$ cat config.mk
export PLATFORM = ihp-sg13g2
export DESIGN_NAME = cache_fill_ctrl_flat
export DESIGN_NICKNAME = d
export VERILOG_FILES = /design/src/rtl/cache_fill_ctrl_pkg.sv /design/src/rtl/cache_fill_ctrl_if.sv /design/src/rtl/cache_fill_ctrl_fill_counter.sv /design/src/rtl/cache_fill_ctrl.sv /design/src/flat_wrapper.sv
export SDC_FILE = /design/constraint.sdc
export NUM_CORES = 1
export LEC_CHECK = 0
export BUFFER_PORTS_ARGS = -buffer_cell sg13g2_buf_2
export CORE_UTILIZATION = 39
export DETAILED_ROUTE_END_ITERATION = 6
export PLACE_DENSITY = 0.76
export SLEW_MARGIN = 20
export SYNTH_ARGS = -nofsm -noshare
export SYNTH_HDL_FRONTEND = slang
export SYNTH_SLANG_ARGS = --single-unit
$ cat constraint.sdc
create_clock -name clk -period 0.85 [get_ports clk]
set_input_delay 0.085 -clock clk [delete_from_list [all_inputs] [get_ports clk]]
set_output_delay 0.085 -clock clk [all_outputs]
set_load 0.1 [all_outputs]
$ cat src/rtl/cache_fill_ctrl_pkg.sv
// Shared types and default geometry for the cache block fill controller.
package cache_fill_ctrl_pkg;

    localparam int DEF_DATA_W = 16;
    localparam int DEF_ADDR_W = 16;
    localparam int DEF_WORDS  = 8;
    localparam int DEF_TAG_W  = 9;

    // Counters need one extra bit so a full block count (WORDS) is representable.
    localparam int OFFSET_W = $clog2(DEF_WORDS) + 1;

    localparam int CNT_ISSUE = 0;
    localparam int CNT_RECV  = 1;

    typedef enum logic [1:0] {
        IDLE = 2'd0,
        FILL = 2'd1,
        DONE = 2'd2
    } state_t;

    function automatic int offset_w(input int words);
        return $clog2(words) + 1;
    endfunction

endpackage

$ cat src/rtl/cache_fill_ctrl_if.sv
// Miss/memory/cache-array bundle of the fill controller; master = controller side.
// crit_valid exists only when CACHE_FILL_CRIT_WORD_FIRST_EN is defined.
interface cache_fill_ctrl_if
    import cache_fill_ctrl_pkg::*;
#(
    parameter int DATA_W = DEF_DATA_W,
    parameter int ADDR_W = DEF_ADDR_W,
    parameter int WORDS  = DEF_WORDS,
    parameter int TAG_W  = DEF_TAG_W
);
    localparam int IDX_W = $clog2(WORDS);

    logic              miss_req;
    logic [ADDR_W-1:0] miss_addr;
    logic              mem_ren;
    logic [ADDR_W-1:0] mem_addr;
    logic              mem_valid;
    logic [DATA_W-1:0] mem_data;
    logic              data_wen;
    logic [IDX_W-1:0]  word_idx;
    logic [DATA_W-1:0] fill_data;
    logic              tag_wen;
    logic [TAG_W-1:0]  fill_tag;
    logic              busy;
    logic              done;

`ifdef CACHE_FILL_CRIT_WORD_FIRST_EN
    logic              crit_valid;

    modport master (
        input  miss_req, miss_addr, mem_valid, mem_data,
        output mem_ren, mem_addr, data_wen, word_idx, fill_data,
        output tag_wen, fill_tag, busy, done, crit_valid
    );
    modport slave (
        output miss_req, miss_addr, mem_valid, mem_data,
        input  mem_ren, mem_addr, data_wen, word_idx, fill_data,
        input  tag_wen, fill_tag, busy, done, crit_valid
    );
`else
    modport master (
        input  miss_req, miss_addr, mem_valid, mem_data,
        output mem_ren, mem_addr, data_wen, word_idx, fill_data,
        output tag_wen, fill_tag, busy, done
    );
    modport slave (
        output miss_req, miss_addr, mem_valid, mem_data,
        input  mem_ren, mem_addr, data_wen, word_idx, fill_data,
        input  tag_wen, fill_tag, busy, done
    );
`endif

endinterface

$ cat src/rtl/cache_fill_ctrl_fill_counter.sv
// Saturating up-counter with synchronous clear; full flags a count of WORDS.
module fill_counter
    import cache_fill_ctrl_pkg::*;
#(
    parameter int WORDS = DEF_WORDS,
    parameter int CNT_W = OFFSET_W
) (
    input  logic             clk,
    input  logic             rst,
    input  logic             clr,
    input  logic             en,
    output logic [CNT_W-1:0] count,
    output logic             full
);
    logic [CNT_W-1:0] count_reg;

    always_ff @(posedge clk or posedge rst) begin
        if (rst) begin
            count_reg <= '0;
        end else if (clr) begin
            count_reg <= '0;
        end else if (en && !full) begin
            count_reg <= count_reg + CNT_W'(1);
        end
    end

    assign count = count_reg;
    assign full  = (count_reg == CNT_W'(WORDS));

endmodule

$ cat src/rtl/cache_fill_ctrl.sv
// Cache block fill: on a miss, read WORDS words from memory, stream them into the data array, then write the tag.
// Define CACHE_FILL_CRIT_WORD_FIRST_EN to fetch the missed word first and expose crit_valid.
module cache_fill_ctrl
    import cache_fill_ctrl_pkg::*;
#(
    parameter int DATA_W = DEF_DATA_W,
    parameter int ADDR_W = DEF_ADDR_W,
    parameter int WORDS  = DEF_WORDS,
    parameter int TAG_W  = DEF_TAG_W
) (
    input logic               clk,
    input logic               rst,
    cache_fill_ctrl_if.master bus
);
    localparam int IDX_W = $clog2(WORDS);
    localparam int CNT_W = offset_w(WORDS);

    state_t            state_reg, state_next;
    logic [ADDR_W-1:0] base_reg;
    logic [TAG_W-1:0]  tag_reg;
    logic [ADDR_W-1:0] miss_base;
    logic [IDX_W-1:0]  start_idx;
    logic              capture;
    logic              mem_ren, data_wen, tag_wen, busy, done;

    logic [1:0]        cnt_en, cnt_full;
    logic [CNT_W-1:0]  cnt_val [2];
    logic [CNT_W-1:0]  issue_cnt, recv_cnt;
    logic              issue_full, recv_full;
    logic [IDX_W-1:0]  issue_slot, fetch_slot;

    for (genvar gi = 0; gi < 2; gi++) begin : g_cnt
        fill_counter #(.WORDS(WORDS), .CNT_W(CNT_W)) u_cnt (
            .clk   (clk),
            .rst   (rst),
            .clr   (capture),
            .en    (cnt_en[gi]),
            .count (cnt_val[gi]),
            .full  (cnt_full[gi])
        );
    end

    assign cnt_en[CNT_ISSUE] = mem_ren;
    assign cnt_en[CNT_RECV]  = data_wen;
    assign issue_cnt  = cnt_val[CNT_ISSUE];
    assign recv_cnt   = cnt_val[CNT_RECV];
    assign issue_full = cnt_full[CNT_ISSUE];
    assign recv_full  = cnt_full[CNT_RECV];

    assign capture   = (state_reg == IDLE) && bus.miss_req;
    assign miss_base = {bus.miss_addr[ADDR_W-1:CNT_W], {CNT_W{1'b0}}};

    always_ff @(posedge clk or posedge rst) begin
        if (rst) begin
            base_reg <= '0;
            tag_reg  <= '0;
        end else if (capture) begin
            base_reg <= miss_base;
            tag_reg  <= miss_base[ADDR_W-1 -: TAG_W];
        end
    end

    always_ff @(posedge clk or posedge rst) begin
        if (rst) begin
            state_reg <= IDLE;
        end else begin
            state_reg <= state_next;
        end
    end

    always_comb begin
        state_next = state_reg;
        case (state_reg)
            IDLE:    if (bus.miss_req) state_next = FILL;
            FILL:    if (tag_wen) state_next = DONE;
            DONE:    state_next = IDLE;
            default: state_next = IDLE;
        endcase
    end

    // Responses beyond the block (recv_full) are dropped rather than overwriting slot 0.
    always_comb begin
        mem_ren  = 1'b0;
        data_wen = 1'b0;
        tag_wen  = 1'b0;
        busy     = 1'b0;
        done     = 1'b0;
        case (state_reg)
            FILL: begin
                busy     = 1'b1;
                mem_ren  = !issue_full;
                data_wen = bus.mem_valid && !recv_full;
                tag_wen  = data_wen && (recv_cnt == CNT_W'(WORDS - 1));
            end
            DONE:    done = 1'b1;
            default: ;
        endcase
    end

`ifdef CACHE_FILL_CRIT_WORD_FIRST_EN
    logic [IDX_W-1:0] start_reg;

    always_ff @(posedge clk or posedge rst) begin
        if (rst) begin
            start_reg <= '0;
        end else if (capture) begin
            start_reg <= bus.miss_addr[IDX_W:1];
        end
    end

    assign start_idx      = start_reg;
    assign bus.crit_valid = data_wen && (recv_cnt == '0);
`else
    assign start_idx = '0;
`endif

    // Once all requests are out, the address stays on the last slot fetched.
    assign issue_slot = issue_full ? IDX_W'(WORDS - 1) : issue_cnt[IDX_W-1:0];
    assign fetch_slot = start_idx + issue_slot;

    assign bus.mem_ren   = mem_ren;
    assign bus.mem_addr  = base_reg + ADDR_W'({fetch_slot, 1'b0});
    assign bus.data_wen  = data_wen;
    assign bus.word_idx  = data_wen ? (start_idx + recv_cnt[IDX_W-1:0]) : '0;
    assign bus.fill_data = data_wen ? bus.mem_data : '0;
    assign bus.tag_wen   = tag_wen;
    assign bus.fill_tag  = tag_reg;
    assign bus.busy      = busy;
    assign bus.done      = done;

    logic spare_bits_unused;
`ifdef CACHE_FILL_CRIT_WORD_FIRST_EN
    assign spare_bits_unused = ^{bus.miss_addr[0], issue_cnt[IDX_W]};
`else
    assign spare_bits_unused = ^{bus.miss_addr[CNT_W-1:0], issue_cnt[IDX_W]};
`endif

endmodule

$ cat src/flat_wrapper.sv
// flat-port wrapper written by rule: the top's interface ports become plain ports
module cache_fill_ctrl_flat import cache_fill_ctrl_pkg::*;
#(
    parameter int DATA_W = DEF_DATA_W,
    parameter int ADDR_W = DEF_ADDR_W,
    parameter int WORDS  = DEF_WORDS,
    parameter int TAG_W  = DEF_TAG_W
)
  (clk, rst, bus_miss_req, bus_miss_addr, bus_mem_valid, bus_mem_data, bus_mem_ren, bus_mem_addr, bus_data_wen, bus_word_idx, bus_fill_data, bus_tag_wen, bus_fill_tag, bus_busy, bus_done);
  cache_fill_ctrl_if #(.DATA_W(DATA_W), .ADDR_W(ADDR_W), .WORDS(WORDS), .TAG_W(TAG_W)) bus_i ();
  input logic clk;
  input logic rst;
  input wire logic [$bits(bus_i.miss_req)-1:0] bus_miss_req;
  input wire logic [$bits(bus_i.miss_addr)-1:0] bus_miss_addr;
  input wire logic [$bits(bus_i.mem_valid)-1:0] bus_mem_valid;
  input wire logic [$bits(bus_i.mem_data)-1:0] bus_mem_data;
  output wire logic [$bits(bus_i.mem_ren)-1:0] bus_mem_ren;
  output wire logic [$bits(bus_i.mem_addr)-1:0] bus_mem_addr;
  output wire logic [$bits(bus_i.data_wen)-1:0] bus_data_wen;
  output wire logic [$bits(bus_i.word_idx)-1:0] bus_word_idx;
  output wire logic [$bits(bus_i.fill_data)-1:0] bus_fill_data;
  output wire logic [$bits(bus_i.tag_wen)-1:0] bus_tag_wen;
  output wire logic [$bits(bus_i.fill_tag)-1:0] bus_fill_tag;
  output wire logic [$bits(bus_i.busy)-1:0] bus_busy;
  output wire logic [$bits(bus_i.done)-1:0] bus_done;
  assign bus_i.miss_req = bus_miss_req;
  assign bus_i.miss_addr = bus_miss_addr;
  assign bus_i.mem_valid = bus_mem_valid;
  assign bus_i.mem_data = bus_mem_data;
  assign bus_mem_ren = bus_i.mem_ren;
  assign bus_mem_addr = bus_i.mem_addr;
  assign bus_data_wen = bus_i.data_wen;
  assign bus_word_idx = bus_i.word_idx;
  assign bus_fill_data = bus_i.fill_data;
  assign bus_tag_wen = bus_i.tag_wen;
  assign bus_fill_tag = bus_i.fill_tag;
  assign bus_busy = bus_i.busy;
  assign bus_done = bus_i.done;
  cache_fill_ctrl #(.DATA_W(DATA_W), .ADDR_W(ADDR_W), .WORDS(WORDS), .TAG_W(TAG_W)) u_core (.clk(clk), .rst(rst), .bus(bus_i));
endmodule
==> flow_summary.toml, run 1 <==
[sta]
setup_violations = 47
clock.fmax_mhz = 866
rsz0062_at_grt = "yes"
max-slew-margin-rel_pct = 91.1
fin_crit_sh_pct = 136
drv_fanout = 0
min_period_ps = 1150
fin_ws_ps = -304
skew_ps = 4.76
finalHoldViolCount = 0
fin_hold_ws_ps = 74.1
tightest_slew_ps = 223
slew_viol_final = 0

[floorplan]
io_pins = 85
die-area_um2 = 11800
fp-row-count = 19
initial_utilization_pct = 40.2
die_x_um = 109
die_h_um = 109
nWellTaps = 0
core_area_um2 = 5270

[logic_synthesis]
syn_area_um2 = 2120
syn_area_per_cell_um2 = 17.7
synthCells = 120
synth_seq_cells = 22
synth_nets = 156
synthDistinctLibCells = 22
yosys_warnings = 1
ys_seq_area_share_pct = 50.9

[run]
maxCapViolations = 0

[placement]
place_ws_ps = -51.1
gp_congestion = 0.515
place_inst = 212
io_buffers = 79
hpwl_um = 5080

[clock_network]
cts_buffers = 5
cts-root-buf = "buf_4"
cts.sinks = 22
insertion_delay_ps = 200
clockBufferDepth = 2
htree_num_levels = 2
cts.clk_slew.worst_paths_ps = 50
cts_tree = "done"

[layout]
layout_commonest_cell = "buf_2"
fillers = 174
multi_input_area_um2 = 893
regArea_um2 = 1090
final_util_pct = 81.4
area_growth_syn_to_layout_pct = 103
finalNonFillerCells = 238
final_nets = 273
n_antenna_cell = 0
mostFrequentLayoutCells = "buf_2, buf_1, buf_16"
drive_gt1_share_pct = 59.7

[status]
status = "finished, violations left"
violations = "setup timing"

[drt]
wire_per_inst_um = 30.2
final_antenna_net_count = 0
drt_iter0_markers = 188
vias = 1339
first_pass_iters = 4
drt_wl_total_um = 7180
vias_per_cell = 5.63
drc = 0

[setup_path]
cpPeakStageDelay_ps = 210
worst_ep_arrival_time_ps = 1070
cp-end-kind = "output port"
setup.worst_path.class = "reg -> out"
reg2regPathDepth = 8
worst_ep_required_time_ps = 760
cp_cell_sequence = "nand3b_1 > a21oi_2 > buf_2 > buf_8 > and2_2 > buf_16"
critPathLaunchType = "flip-flop"
worst_path_max_delay_cell = "dfrbpq_2"
path_max_fanout = 7

[pwr]
powerDensity_nw_per_um2 = 2160
ir_worst_vdd_mv = 9.69
power_mw = 9.27
p_leak_nw = 129

[global_routing]
grt.overflow.total = 0
grt_pass1_vias = 1349
grt_max_degree = 9
grt_usage_pct = 8.36
grt_first_pass_wirelength_um = 10700
antenna_found_initial = 0

[hold_path]
worstHoldPathCells = 2
holdCritPathClass = "in -> reg"
-- stage by stage --
step,cell area (um^2),setup TNS [ps]
3_5_place_dp,3780,-924
4_1_cts,4130,-6890
2_1_floorplan,2200,-2820
6_report,4290,-9250
5_1_grt,4290,-11690
3_3_place_gp,3780,-283
-- power breakdown --
group	internal, mW	switching, mW
logic	2.41	4.02
registers	2.10	0.243
clock network	0.238	0.257
-- worst paths after layout --
kind | from | endpoint | slack, ps
max in group asynchronous | rst | u_core.bus.fill_tag[3] | 370
min in group asynchronous | rst | u_core.state_reg[1] | 280
hold / removal | bus_miss_addr[8] | u_core.bus.fill_tag[1] | 70
hold reg to reg | u_core.base_reg[6] | u_core.base_reg[6] | 320
setup reg to reg | u_core.state_reg[0] | u_core.state_reg[1] | -260
setup / recovery | u_core.state_reg[0] | bus_fill_data[7] | -300
-- critical path: cells and delay by family (launching register included) --
| kind | cells | cell delay, ps |
|---|---|---|
| compound gates | 1 | 120 |
| buf+inv | 3 | 290 |
| flops | 1 | 210 |
| simple gates | 2 | 260 |
-- synth_stat cells (all sizes together) --
| cell | instances | area [um^2] |
|---|---|---|
| mux2 | 15 | 274 |
| a21o | 1 | 12.7 |
| dfrbpq | 22 | 1080 |
| and2 | 17 | 154 |
| nand3 | 1 | 9.07 |
| xnor2 | 1 | 14.5 |
| nor2 | 9 | 65.3 |
| nor3 | 1 | 9.07 |
| or3 | 2 | 29.0 |
| nand3b | 2 | 25.4 |
| tielo | 1 | 7.26 |
| a21oi | 7 | 68.9 |
| o21ai | 8 | 72.6 |
| nor2b | 2 | 18.1 |
| inv | 10 | 54.4 |
| nand4 | 3 | 32.7 |
| nand2b | 4 | 36.3 |
| buf | 14 | 158 |
-- layer usage --
layer / vias up / global-route usage (%) / wire, um / share of wire [%]
Metal5: - / 0 / 0 / 0
Metal4: 0 / 0.323 / 439 / 6.1
Metal3: 77 / 9.37 / 2300 / 32
Metal2: 623 / 26.2 / 4450 / 62
Metal1: 639 / - / - / -
-- area by class of cell --
cell class / instances / area share (%)
Clock buffer: 6 / 1.86
Inverter: 10 / 1.52
Timing Repair Buffer: 124 / 50.1
Sequential cell: 22 / 25.3
Multi-Input combinational cell: 73 / 20.8
Tie cell: 1 / 0.169
Clock inverter: 2 / 0.253
-- repair_timing --
action	CTS	global route
gates resized for setup	28	20
cloned	0	0
endpoints found under the hold margin	0	0
pin swaps	8	9
setup buffers	10	12
hold buffers	0	0
setup endpoints to repair	38	49
-- kinds of logic (layout without fill, tap and decap cells) --
| family | after synthesis | in the layout | synth area share, % |
|---|---|---|---|
| buffers and inverters | 24 | 142 | 10.0 |
| DFF | 22 | 22 | 50.9 |
| muxes | 15 | 15 | 12.9 |
| and+or+nand+nor | 41 | 41 | 17.9 |
| AOI/OAI and AO/OA | 16 | 16 | 7.28 |
| other | 1 | 1 | 0.342 |
| xor gates and xnor gates | 1 | 1 | 0.685 |
Power figures use the tool's default switching activity.
==> run 2: changes to the inputs <==
--- a/config.mk
+++ b/config.mk
@@ -8,8 +8,9 @@
 export BUFFER_PORTS_ARGS = -buffer_cell sg13g2_buf_2
 export CORE_UTILIZATION = 39
 export DETAILED_ROUTE_END_ITERATION = 6
-export PLACE_DENSITY = 0.76
+export PLACE_DENSITY = 0.74
 export SLEW_MARGIN = 20
 export SYNTH_ARGS = -nofsm -noshare
 export SYNTH_HDL_FRONTEND = slang
+export SYNTH_HIERARCHICAL = 1
 export SYNTH_SLANG_ARGS = --single-unit
==> flow_summary.toml, run 2 <==
[status]
status = "finished, violations left"
violations = "setup timing"

[pwr]
ir_worst_vdd_mv = 16.5
powerDensity_nw_per_um2 = 2080
p_leak_nw = 126

[layout]
multi_input_area_um2 = 971
fillers = 111
n_antenna_cell = 0
final_nets = 277
layout_commonest_cell = "buf_2"
finalNonFillerCells = 242
mostFrequentLayoutCells = "buf_2, buf_16, buf_1"
final_util_pct = 87.2
largest_reg_flops = 9
area_growth_syn_to_layout_pct = 116
drive_gt1_share_pct = 68.2
regArea_um2 = 1090

[setup_path]
worst_ep_required_time_ps = 760
cp-end-kind = "output port"
r2r_slack_ps = -360
rr_startpoint = "u_core/state_reg[1]"
setup.worst_path.class = "reg -> out"
worst_ep_arrival_time_ps = 1140
critPathLaunchType = "flip-flop"
path_max_fanout = 8
reg2reg_to = "u_core/g_cnt[0].u_cnt/count[2]"
reg2regPathDepth = 7

[drt]
drt_iter0_markers = 171
final_antenna_net_count = 0
drt_wl_total_um = 9300
first_pass_iters = 4
vias = 1454
wire_per_inst_um = 38.4
drc = 0
route.metal4.wl_um = 1040
wl_metal3_um = 3330
metal2_length_um = 4880
vias_per_cell = 6.01

[logic_synthesis]
ys_seq_area_share_pct = 51.1
yosysTopAreaCell = "dfrbpq_1"
syn_area_um2 = 2110
synthDistinctLibCells = 23
synth_top_area_share_pct = 51.1
yosys_most_used_dff = "dfrbpq_1"
yosys_warnings = 6
post-synth-top-count-cell = "dfrbpq_1"
synth_seq_cells = 22
synthCells = 121
synthTopCellsByArea = "dfrbpq_1, mux2_1, and2_1"
synth_nets = 157
syn_area_per_cell_um2 = 17.4
synth_commonest_cells = "dfrbpq_1, and2_1, mux2_1, nor2_1, buf_1"

[floorplan]
fp-row-count = 19
die_h_um = 109
die-area_um2 = 11800
core_area_um2 = 5240
nWellTaps = 0
initial_utilization_pct = 40.3
io_pins = 85
die_x_um = 109

[sta]
tightest_slew_ps = 226
setup_violations = 49
slew_viol_final = 0
drv_fanout = 0
fin_ws_ps = -380
min_period_ps = 1230
skew_ps = 15.9
rsz0062_at_grt = "yes"
clock.fmax_mhz = 813
setup_tns_ps = -12580
finalHoldViolCount = 0
max-slew-margin-rel_pct = 91.0
fin_crit_sh_pct = 145

[hold_path]
worstHoldPathCells = 2
hp-start = "bus_miss_addr[12]"
holdPathEnd = "u_core/bus.fill_tag[5]"
holdCritPathClass = "in -> reg"

[clock_network]
cts_tree = "done"
cts_buffers = 5
cts-root-buf = "buf_4"
clockBufferDepth = 2
cts.sinks = 22
insertion_delay_ps = 210
cts.clk_slew.worst_paths_ps = 50
hold_buffers = 0
htree_num_levels = 2

[run]
maxCapViolations = 0

[global_routing]
grt_pass1_vias = 1401
grt_first_pass_wirelength_um = 11800
grt_max_degree = 9
antenna_found_initial = 0
grt_usage_pct = 9.50
grt.overflow.total = 0

[placement]
place_inst = 218
gp_congestion = 0.577
io_buffers = 79
hpwl_um = 5390
run 2: cell types whose count changed after synthesis, sizes merged, moves of 3 or more:
cell,previous run,this run
a21oi,7,0
o21ai,8,1
nand2,0,6
xor2,0,6
nor2,9,13
mux2,15,12
nor3,1,4
or2,0,3
run 2: how the worst max path moves through the flow:
stage                                   startpoint                        endpoint
floorplan           u_core/g_cnt[1].u_cnt/count[1]             u_core/state_reg[0]
global placement    u_core/g_cnt[1].u_cnt/count[2]                bus_fill_data[3]
detailed placement  u_core/g_cnt[1].u_cnt/count[2]  u_core/g_cnt[1].u_cnt/count[2]
CTS                 u_core/g_cnt[1].u_cnt/count[2]               bus_fill_data[12]
global route        u_core/g_cnt[1].u_cnt/count[1]               bus_fill_data[12]
finish              u_core/g_cnt[1].u_cnt/count[1]               bus_fill_data[12]
run 2: stage by stage:
step | hold WS, ps | setup WS (ps) | cell area [um^2] | power, mW
finish | 79.2 | -380 | 4570 | 9.49
global route | 63.0 | -460 | 4570 | 9.73
CTS | 74.6 | -318 | 4310 | 8.84
detailed placement | 277 | -192 | 3950 | 8.07
global placement | 275 | -90.3 | 3950 | 7.92
floorplan | 203 | -573 | 2200 | 6.05
run 2: kinds of logic (layout without fill, tap and decap cells):
| family | count (synthesis) | count (layout) | share of synthesized area, % |
|---|---|---|---|
| AO/OA/AOI/OAI | 3 | 3 | 1.63 |
| XOR/XNOR | 6 | 6 | 4.13 |
| buffers and inverters | 22 | 143 | 9.20 |
| flip-flops | 22 | 22 | 51.1 |
| multiplexers | 12 | 12 | 10.3 |
| other | 1 | 1 | 0.344 |
| AND/OR/NAND/NOR | 55 | 55 | 23.3 |
run 2: what timing repair did:
action	CTS	global route
resized for setup	31	29
setup buffers	12	9
pin swaps	16	13
setup endpoints to repair	48	49
run 2: power breakdown:
group / total, mW / internal (mW) / switching [mW]
combinational: 6.64 / 2.52 / 4.11
sequential: 2.33 / 2.08 / 0.255
clock: 0.520 / 0.238 / 0.282
total: 9.49 / 4.84 / 4.65
run 2: per-layer routing:
| layer | global-route usage [%] | share of wire, % |
|---|---|---|
| Metal2 | 27.1 | 52 |
| Metal3 | 11.8 | 36 |
| Metal4 | 1.54 | 11 |
| Metal5 | 0 | 0.58 |
run 2: critical path: stages (launching register included):
cell	delay, ps
dfrbpq_2	200
nor2_2	40
nand2_2	40
nor2_2	30
nand2b_2	130
nor2_2	90
buf_8	110
buf_16	70
and2_2	130
buf_16	100
run 2: cell type report:
| type | count | share of cell area [%] |
|---|---|---|
| Multi-Input combinational cell | 76 | 21.3 |
| Clock inverter | 2 | 0.238 |
| Inverter | 9 | 1.63 |
| Timing Repair Buffer | 126 | 51.2 |
| Sequential cell | 22 | 23.8 |
| Tie cell | 1 | 0.159 |
| Clock buffer | 6 | 1.75 |
==> run 3: changes to the inputs <==
--- a/config.mk
+++ b/config.mk
@@ -9,6 +9,7 @@
 export CORE_UTILIZATION = 39
 export DETAILED_ROUTE_END_ITERATION = 6
 export PLACE_DENSITY = 0.74
+export REMOVE_ABC_BUFFERS = 1
 export SLEW_MARGIN = 20
 export SYNTH_ARGS = -nofsm -noshare
 export SYNTH_HDL_FRONTEND = slang
==> flow_summary.toml, run 3 (synthesized netlist as in run 2, its figures left out) <==
[status]
status = "finished, violations left"
violations = "setup timing"

[drt]
vias_per_cell = 4.96
vias = 1196
metal2_length_um = 3430
first_pass_iters = 4
drt_wl_total_um = 6510
drc = 0
final_antenna_net_count = 0
wire_per_inst_um = 27.0
wl_metal3_um = 2940
drt_iter0_markers = 101
route.metal4.wl_um = 141

[floorplan]
fp-row-count = 19
die_x_um = 109
nWellTaps = 0
io_pins = 85
core_area_um2 = 5240
die_h_um = 109
initial_utilization_pct = 40.3
die-area_um2 = 11800

[setup_path]
cp_cell_sequence = "nor2_1 > nand2_1 > nor2_1 > nand2b_1 > nor2_2 > buf_8 > buf_2 > and2_2 > buf_16"
worst_path_max_delay_cell = "dfrbpq_1"
rr_startpoint = "u_core/g_cnt[1].u_cnt/count[1]"
cpPeakStageDelay_ps = 200
cp-end-kind = "output port"
critPathLaunchType = "flip-flop"
reg2regPathDepth = 11
path_buf_inv = 3
crit_top_cell = "nor2_1"
reg2reg_to = "u_core/state_reg[0]"
worst_ep_arrival_time_ps = 1100
worst_ep_required_time_ps = 760
setup.worst_path.class = "reg -> out"
path_max_fanout = 7
r2r_slack_ps = -330
cp_top_family = "simple AND/OR/NAND/NOR gates"

[pwr]
powerDensity_nw_per_um2 = 2020
p_leak_nw = 123
ir_worst_vdd_mv = 16.1

[clock_network]
cts.sinks = 22
clockBufferDepth = 2
cts_tree = "done"
htree_num_levels = 2
cts-root-buf = "buf_4"
cts_buffers = 5
insertion_delay_ps = 190
cts.clk_slew.worst_paths_ps = 50

[sta]
max-slew-margin-rel_pct = 91.2
setup_tns_ps = -8970
fin_ws_ps = -331
setup_violations = 35
slew_viol_final = 0
skew_ps = 3.20
rsz0062_at_grt = "yes"
fin_crit_sh_pct = 139
finalHoldViolCount = 0
drv_fanout = 0
tightest_slew_ps = 220
clock.fmax_mhz = 847
min_period_ps = 1180

[global_routing]
grt_usage_pct = 7.43
antenna_found_initial = 0
grt.overflow.total = 0
grt_pass1_vias = 1306
grt_max_degree = 9
grt_first_pass_wirelength_um = 9710

[placement]
place_area_um2 = 3900
hpwl_um = 5160
io_buffers = 79
gp_congestion = 0.698

[hold_path]
worstHoldPathCells = 2
holdCritPathClass = "in -> reg"
hp-start = "bus_miss_addr[5]"
holdPathEnd = "u_core/base_reg[5]"

[layout]
area_growth_syn_to_layout_pct = 110
drive_gt1_share_pct = 59.8
mostFrequentLayoutCells = "buf_2, buf_16, buf_1"
layout_commonest_cell = "buf_2"
post-route-cell-area_um2 = 4420
largest_reg_flops = 9
fillers = 160
n_antenna_cell = 0
final_nets = 277

[run]
maxCapViolations = 0
## run 3: changes by cell type in the layout (fill, tap and decap cells not counted), moves of 3 or more
cell and delta:
nor2_1 +4, buf_2 -6, buf_16 -3, dfrbpq_2 -3
dfrbpq_1 +3, or2_1 +3, or2_2 -3, buf_8 +4
buf_1 +5, nor2_2 -4
## run 3: area by class of cell
class                   instances  area [um^2]  share of cell area, %
repair buffers                126         2270                   51.4
flip-flops and latches         22         1080                   24.4
multi-input cells              76          920                   20.8
clock buffers                   5         72.6                   1.64
inverters                       9         59.9                   1.35
clock inverters                 2         10.9                  0.246
tie cells                       1         7.26                  0.164
## run 3: routing by layer
| layer | GRT usage, % | vias up | part of all wire, % |
|---|---|---|---|
| Metal5 | 0 | - | 0 |
| Metal4 | 0 | 0 | 2.2 |
| Metal3 | 11.7 | 16 | 45 |
| Metal2 | 19.0 | 548 | 53 |
| Metal1 | - | 632 | - |
## run 3: stage by stage
step                      hold slack [ps]  instances  util (%)  total power, mW  worst slack, ps
after floorplan                       203        108         -             5.75             -777
after global placement                275        220      74.4             7.83             -158
after detailed placement              284        220      74.4             7.93             -232
after CTS                            85.1        238      80.1             8.63             -361
after global routing                 75.5        241      84.4             9.23             -395
final                                88.5        241      84.4             8.95             -331
## run 3: repair_timing
item                                    4_1_cts  5_1_grt
gates resized for setup                      41       24
hold buffers                                  0        0
endpoints found under the setup margin       47       49
setup buffers                                11        5
pin swaps                                    23       10
## run 3: power by group
part | switching (mW) | internal, mW
clock network | 0.232 | 0.224
logic | 3.85 | 2.39
registers | 0.184 | 2.07
## run 3: worst register-to-register path, delay by kind of cell (launching register included)
family	cells	stage delay [ps]
buffers and inverters	5	460
AND/OR/NAND/NOR	5	350
flip-flops	1	200
AO/OA/AOI/OAI	1	50
## run 3: worst max path at each step
stage | to | depth (start not counted) | slack [ps] | startpoint
2_1_floorplan | u_core/g_cnt[0].u_cnt/count[3] | 7 | -780 | u_core/g_cnt[0].u_cnt/count[1]
3_3_place_gp | bus_fill_data[7] | 8 | -160 | u_core/g_cnt[1].u_cnt/count[1]
3_5_place_dp | bus_fill_data[4] | 8 | -230 | u_core/g_cnt[1].u_cnt/count[1]
4_1_cts | bus_fill_data[4] | 8 | -360 | u_core/g_cnt[1].u_cnt/count[2]
5_1_grt | u_core/state_reg[0] | 11 | -400 | u_core/g_cnt[1].u_cnt/count[1]
6_report | bus_word_idx[0] | 9 | -330 | u_core/g_cnt[1].u_cnt/count[1]
